===== src/rtl/pc_ras_pkg.sv =====
// Shared types and helpers for the program-counter unit with return-address stack.
package pc_ras_pkg;

    typedef enum logic [2:0] {
        CMD_HOLD,
        CMD_INC,
        CMD_BRANCH,
        CMD_LOAD,
        CMD_CALL,
        CMD_RET
    } cmd_e;

    // Width of a counter able to hold 0..depth inclusive.
    function automatic int unsigned cnt_width(input int unsigned depth);
        return $clog2(depth + 1);
    endfunction

    // Fixed priority: ret > call > enable > branch > IncPC > hold.
    function automatic cmd_e decode_cmd(
        input logic ret,
        input logic call,
        input logic enable,
        input logic branch,
        input logic inc
    );
        if (ret)         return CMD_RET;
        else if (call)   return CMD_CALL;
        else if (enable) return CMD_LOAD;
        else if (branch) return CMD_BRANCH;
        else if (inc)    return CMD_INC;
        else             return CMD_HOLD;
    endfunction

endpackage


===== src/rtl/ras_stack.sv =====
// Circular LIFO of return addresses; a push when full overwrites the oldest entry.
module ras_stack
    import pc_ras_pkg::*;
#(
    parameter int unsigned WIDTH = 32,
    parameter int unsigned DEPTH = 4
) (
    input  logic                          clk,
    input  logic                          rst,
    input  logic                          push,
    input  logic                          pop,
    input  logic [WIDTH-1:0]              push_data,
    output logic [WIDTH-1:0]              top_data,
    output logic [cnt_width(DEPTH)-1:0]   count,
    output logic                          full,
    output logic                          empty,
    output logic                          overflow,
    output logic                          underflow
);

    localparam int unsigned CW = cnt_width(DEPTH);
    localparam int unsigned PW = $clog2(DEPTH);

    logic [WIDTH-1:0] mem_q [DEPTH];
    logic [WIDTH-1:0] mem_d [DEPTH];
    logic [PW-1:0]    ptr_q, ptr_d;
    logic [PW-1:0]    ptr_inc, ptr_dec;
    logic [CW-1:0]    count_q, count_d;

    // ptr_q is the next free slot; the top entry sits one below it.
    assign ptr_inc   = (ptr_q == PW'(DEPTH - 1)) ? '0 : ptr_q + 1'b1;
    assign ptr_dec   = (ptr_q == '0) ? PW'(DEPTH - 1) : ptr_q - 1'b1;

    assign top_data  = mem_q[ptr_dec];
    assign count     = count_q;
    assign full      = (count_q == CW'(DEPTH));
    assign empty     = (count_q == '0);
    assign overflow  = push & ~pop & full;
    assign underflow = pop & empty;

    always_comb begin
        mem_d   = mem_q;
        ptr_d   = ptr_q;
        count_d = count_q;
        if (pop) begin
            if (!empty) begin
                ptr_d   = ptr_dec;
                count_d = count_q - 1'b1;
            end
        end else if (push) begin
            mem_d[ptr_q] = push_data;
            ptr_d        = ptr_inc;
            if (!full) count_d = count_q + 1'b1;
        end
    end

    always_ff @(posedge clk or posedge rst) begin
        if (rst) begin
            for (int unsigned i = 0; i < DEPTH; i++) mem_q[i] <= '0;
            ptr_q   <= '0;
            count_q <= '0;
        end else begin
            mem_q   <= mem_d;
            ptr_q   <= ptr_d;
            count_q <= count_d;
        end
    end

endmodule


===== src/rtl/pc_ras_unit.sv =====
// Mini-SRC program counter: increment, load, relative branch and call/return via a RAS.
module pc_ras_unit
    import pc_ras_pkg::*;
#(
    parameter int unsigned WIDTH     = 32,
    parameter logic [WIDTH-1:0] INIT = '0,
    parameter int unsigned STEP      = 1,
    parameter int unsigned RAS_DEPTH = 4
) (
    input  logic                              clock,
    input  logic                              clear,
    input  logic                              enable,
    input  logic                              IncPC,
    input  logic                              branch,
    input  logic                              call,
    input  logic                              ret,
    input  logic                              err_clr,
    input  logic [WIDTH-1:0]                  BusMuxOut,
    output logic [WIDTH-1:0]                  BusMuxIn,
    output logic [cnt_width(RAS_DEPTH)-1:0]   ras_count,
    output logic                              ras_full,
    output logic                              ras_empty,
    output logic                              ras_err
);

    cmd_e             cmd;
    logic [WIDTH-1:0] pc_q, pc_d;
    logic             err_q, err_d;
    logic [WIDTH-1:0] ras_top;
    logic             ras_ovf, ras_unf;

    assign cmd = decode_cmd(ret, call, enable, branch, IncPC);

    ras_stack #(
        .WIDTH (WIDTH),
        .DEPTH (RAS_DEPTH)
    ) u_ras (
        .clk       (clock),
        .rst       (clear),
        .push      (cmd == CMD_CALL),
        .pop       (cmd == CMD_RET),
        .push_data (pc_q),
        .top_data  (ras_top),
        .count     (ras_count),
        .full      (ras_full),
        .empty     (ras_empty),
        .overflow  (ras_ovf),
        .underflow (ras_unf)
    );

    always_comb begin
        pc_d = pc_q;
        case (cmd)
            CMD_INC:    pc_d = pc_q + WIDTH'(STEP);
            CMD_BRANCH: pc_d = pc_q + BusMuxOut;
            CMD_LOAD:   pc_d = BusMuxOut;
            CMD_CALL:   pc_d = BusMuxOut;
            CMD_RET:    pc_d = ras_empty ? pc_q : ras_top;
            default:    pc_d = pc_q;
        endcase
    end

    // A new error in the same cycle beats err_clr.
    always_comb begin
        err_d = err_q;
        if (ras_ovf || ras_unf || (call && ret)) err_d = 1'b1;
        else if (err_clr)                        err_d = 1'b0;
    end

    always_ff @(posedge clock or posedge clear) begin
        if (clear) begin
            pc_q  <= INIT;
            err_q <= 1'b0;
        end else begin
            pc_q  <= pc_d;
            err_q <= err_d;
        end
    end

    assign BusMuxIn = pc_q;
    assign ras_err  = err_q;

endmodule


===== config.mk =====
export PLATFORM = asap7
export DESIGN_NAME = pc_ras_unit
export DESIGN_NICKNAME = d
export VERILOG_FILES = /design/src/rtl/pc_ras_pkg.sv /design/src/rtl/ras_stack.sv /design/src/rtl/pc_ras_unit.sv
export SDC_FILE = /design/constraint.sdc
export NUM_CORES = 1
export LEC_CHECK = 0
export BUFFER_PORTS_ARGS = -buffer_cell BUFx2_ASAP7_75t_R
export CAP_MARGIN = 20
export CORE_UTILIZATION = 30
export CORNER = BC
export DETAILED_ROUTE_END_ITERATION = 8
export SLEW_MARGIN = 20
export SYNTH_ARGS = -nofsm -noshare
export SYNTH_HDL_FRONTEND = slang
export SYNTH_SLANG_ARGS = --single-unit

===== constraint.sdc =====
# times in ps, capacitances in fF
create_clock -name clock -period 395 [get_ports clock]
set_input_delay 79 -clock clock [delete_from_list [all_inputs] [get_ports clock]]
set_output_delay 79 -clock clock [all_outputs]
set_load 1 [all_outputs]

==> run_results.csv <==
group,metric,value,unit
timing,slew-limit-headroom,0.194,
route,routed_wire_length,4300,µm
cells_and_area,final_core_util,0.345,
timing,report.final.setup_viol,0,
floorplan,placementRows,88,
critical_path,critical_path.endpoint_type,"flip-flop",
timing,post-route-worst-setup-slack,28.2,ps
synth,ys.warnings.count,1,
cells_and_area,layout-area-overhead-vs-synth,13.8,%
route,detailedRoute.firstIterationViolations,329,
route,route.detailed.vias_per_inst,7.74,
timing,period_minus_slack,367,ps
cts,cts_tree,"done",
outcome,status,"complete, no violations",
placement,gp_congestion,0.570,
cts,cts.repair.resized,0,
synth,synth.top_cells.by_area,"DFFASRHQNx1 (37%), OA21x2 (11%), NAND2x1 (9.7%)",
job,drv.max_cap_violation_count,0,
route,detail_route.wl_per_cell,2.59,µm
global_routing,grt_first_pass_wirelength,6550,µm
critical_path,crit_slowest_cell,"DFFASRHQNx1",
timing,timing.fmax,2.73,GHz
synth,synth.cell_area,172,µm²
critical_path,critical_path.max_fanout,5,
timing,tightestPinTransition,258,ps
timing,finalClockSkew,5.74,ps
cts,number_of_buffers_inserted_by_post_cts_setup_repair,0,
critical_path,timing.critical_path.required,441,ps
synth,netlist-cell-type-count,41,
cts,cts.root.buffer_cell,"BUFx8",
synth,async_reset_ff_frac,1.00,
timing,rsz0062_at_grt,"no",
min_path,hp-class,"primary input to flip-flop",
cells_and_area,antenna_cell_count,0,
route,dr.pass1.iters,4,
critical_path,path_buf_inv,2,
critical_path,cpLargestDelayFamily,"compound AO/OA/AOI/OAI gates",
global_routing,vias_in_the_first_global_route,11700,
synth,synth_flop_cell,"DFFASRHQNx1",
floorplan,initial_cell_density_of_the_core,0.303,
critical_path,critical_path_type,"flip-flop to flip-flop",
route,detailroute.wirelength.m3,2060,µm
power,ir_drop,7030,µV
cells_and_area,final_layout_size_suffix_gt1_frac,0.412,
route,routed_length_on_m2,1720,µm
synth,gate_count_after_technology_mapping,1252,
synth,yosysTopAreaCellShare,0.366,
cts,clock-sinks,166,
placement,pre_cts_slack,-4.04,ps
critical_path,cp_cell_sequence,"INVx1 > AO32x1 > FAx1 > INVx1 > AND2x2 > MAJx2 > AO222x2 > OA211x2 > OA211x2 > AO21x1 > AO21x2 > NAND3x1 > AND3x2",
route,routed-via-count,12800,
route,antenna_left,0,
placement,io_buffer_count,77,
power,power_leakage,104,nW
route,drc,0,
synth,yosys_register_bits,166,
cells_and_area,nNetsFinal,1512,
critical_path,worstPathArrival,412,ps
floorplan,die_w,25.9,µm
placement,place_hpwl,3040,µm
timing,timing.final.hold_violations,0,
synth,synth.yosys.seq_area_share,0.366,
cts,cts_buffer_depth,2,
cts,clkTransAtPathRegs,11,ps
global_routing,overflow,0,
cts,h-tree-depth,4,
critical_path,cp_slowest_stage_delay,57,ps
global_routing,grt_use_total,0.0776,
timing,tns,0,ps
power,power-per-cell-area,25400,nW/µm²
synth,synth.avg_cell_area,0.137,µm²
floorplan,die_area,673,µm²
route,m4_wirelength,405,µm
floorplan,die_height,25.9,µm
floorplan,core_area,567,µm²
global_routing,grt_start_max_net_pins,120,
synth,synth_top_cell_by_area,"DFFASRHQNx1",
timing,final-max-slew-violation-count,0,
cts,holdBufCountCts,0,
cts,worst_skew_pair.late_latency,62,ps
cts,number_of_clock_buffers_inserted_by_tritoncts,17,
critical_path,start_kind,"flip-flop",
floorplan,io-pin-count,78,
timing,fin_crit_sh,0.929,
[cells by family after synthesis]
| kind of cell | share of synthesized area |
|---|---|
| and+or+nand+nor | 0.182 |
| xor gates and xnor gates | 0.0522 |
| other | 0.000254 |
| adders and majority gates | 0.00958 |
| DFF | 0.366 |
| buffers and inverters | 0.0651 |
| AOI/OAI and AO/OA | 0.324 |
[sequential cells by signal (all words and copies together), names as in the netlist]
| register | flops |
|---|---|
| ras_err | 1 |
| BusMuxIn | 32 |
| u_ras.count | 3 |
| u_ras.mem_q | 128 |
| u_ras.ptr_q | 2 |
[cell usage after synthesis, types with 19 or more instances]
master / count
AND3x1: 23
BUFx2: 85
DFFASRHQNx1: 166
NAND2x1: 191
OAI21x1: 19
AO21x1: 77
OA31x2: 29
AO221x1: 31
OA21x2: 189
OA211x2: 65
AND2x2: 58
OR2x2: 25
XNOR2x2: 46
INVx1: 107
[path summary, 6_finish.rpt]
check | start | end | slack (ps) | depth (start not counted)
setup / recovery | BusMuxIn[0] | BusMuxIn[26] | 28 | 13
hold / removal | err_clr | ras_err | 35 | 3
setup reg to reg | BusMuxIn[0] | BusMuxIn[26] | 28 | 13
hold reg to reg | u_ras.mem_q[109] | u_ras.mem_q[109] | 47 | 2
max in group asynchronous | clear | u_ras.mem_q[84] | 254 | 3
min in group asynchronous | clear | u_ras.mem_q[0] | 41 | 2
[metrics by stage]
| stage | cells | cell area [µm²] | power, mW | hold slack [ps] |
|---|---|---|---|---|
| after floorplan | 1417 | 179 | 3.83 | 45.8 |
| after global placement | 1628 | 188 | 4.22 | 46.8 |
| after detailed placement | 1628 | 188 | 4.23 | 46.8 |
| after CTS | 1660 | 196 | 4.99 | 31.8 |
| after global routing | 1660 | 196 | 5.15 | 32.6 |
| final | 1660 | 196 | 4.98 | 35.4 |
[area by class of cell]
cell class | instances | area [µm²]
clock buffer | 18 | 5.54
clock inverter | 14 | 1.78
fill | 2678 | 371
inverter | 107 | 4.71
multi-input combinational | 890 | 97.9
sequential | 166 | 62.9
tap | 176 | 5.13
tie | 166 | 7.26
timing repair buffer | 123 | 10.5
[worst reg2reg max path: stages, from the launching register on]
cell	delay (ps)
DFFASRHQNx1	57
INVx1	21
AO32x1	33
FAx1	22
INVx1	15
AND2x2	18
MAJx2	19
AO222x2	32
OA211x2	27
OA211x2	27
AO21x1	22
AO21x2	23
NAND3x1	15
AND3x2	23
[metal layers]
| metal | up-vias | global-route usage | share of wire |
|---|---|---|---|
| M1 | 4644 | - | - |
| M2 | 7468 | 0.183 | 0.40 |
| M3 | 663 | 0.152 | 0.48 |
| M4 | 72 | 0.0256 | 0.094 |
| M5 | 0 | 0.0175 | 0.025 |
| M6 | 0 | 0 | 0 |
| M7 | - | 0 | 0 |
[power by group]
part | internal [mW] | switching [mW]
Combinational | 1.53 | 1.30
Clock | 0.429 | 0.313
Sequential | 1.13 | 0.270
Total | 3.09 | 1.89
[placed cells by master (no fill, tap or decap), drive strengths merged, types with 19 or more instances in the layout]
cell | Yosys | routed
TIEHI | 1 | 166
NAND2 | 191 | 191
OA21 | 189 | 189
AND2 | 58 | 58
XNOR2 | 46 | 46
AND3 | 24 | 24
AO21 | 79 | 79
OAI21 | 19 | 19
DFFASRHQN | 166 | 166
OA211 | 65 | 65
AO221 | 31 | 31
INV | 107 | 119
BUF | 88 | 141
OR2 | 25 | 25
OA31 | 29 | 29
No activity file was read; power rests on OpenSTA's default activity.
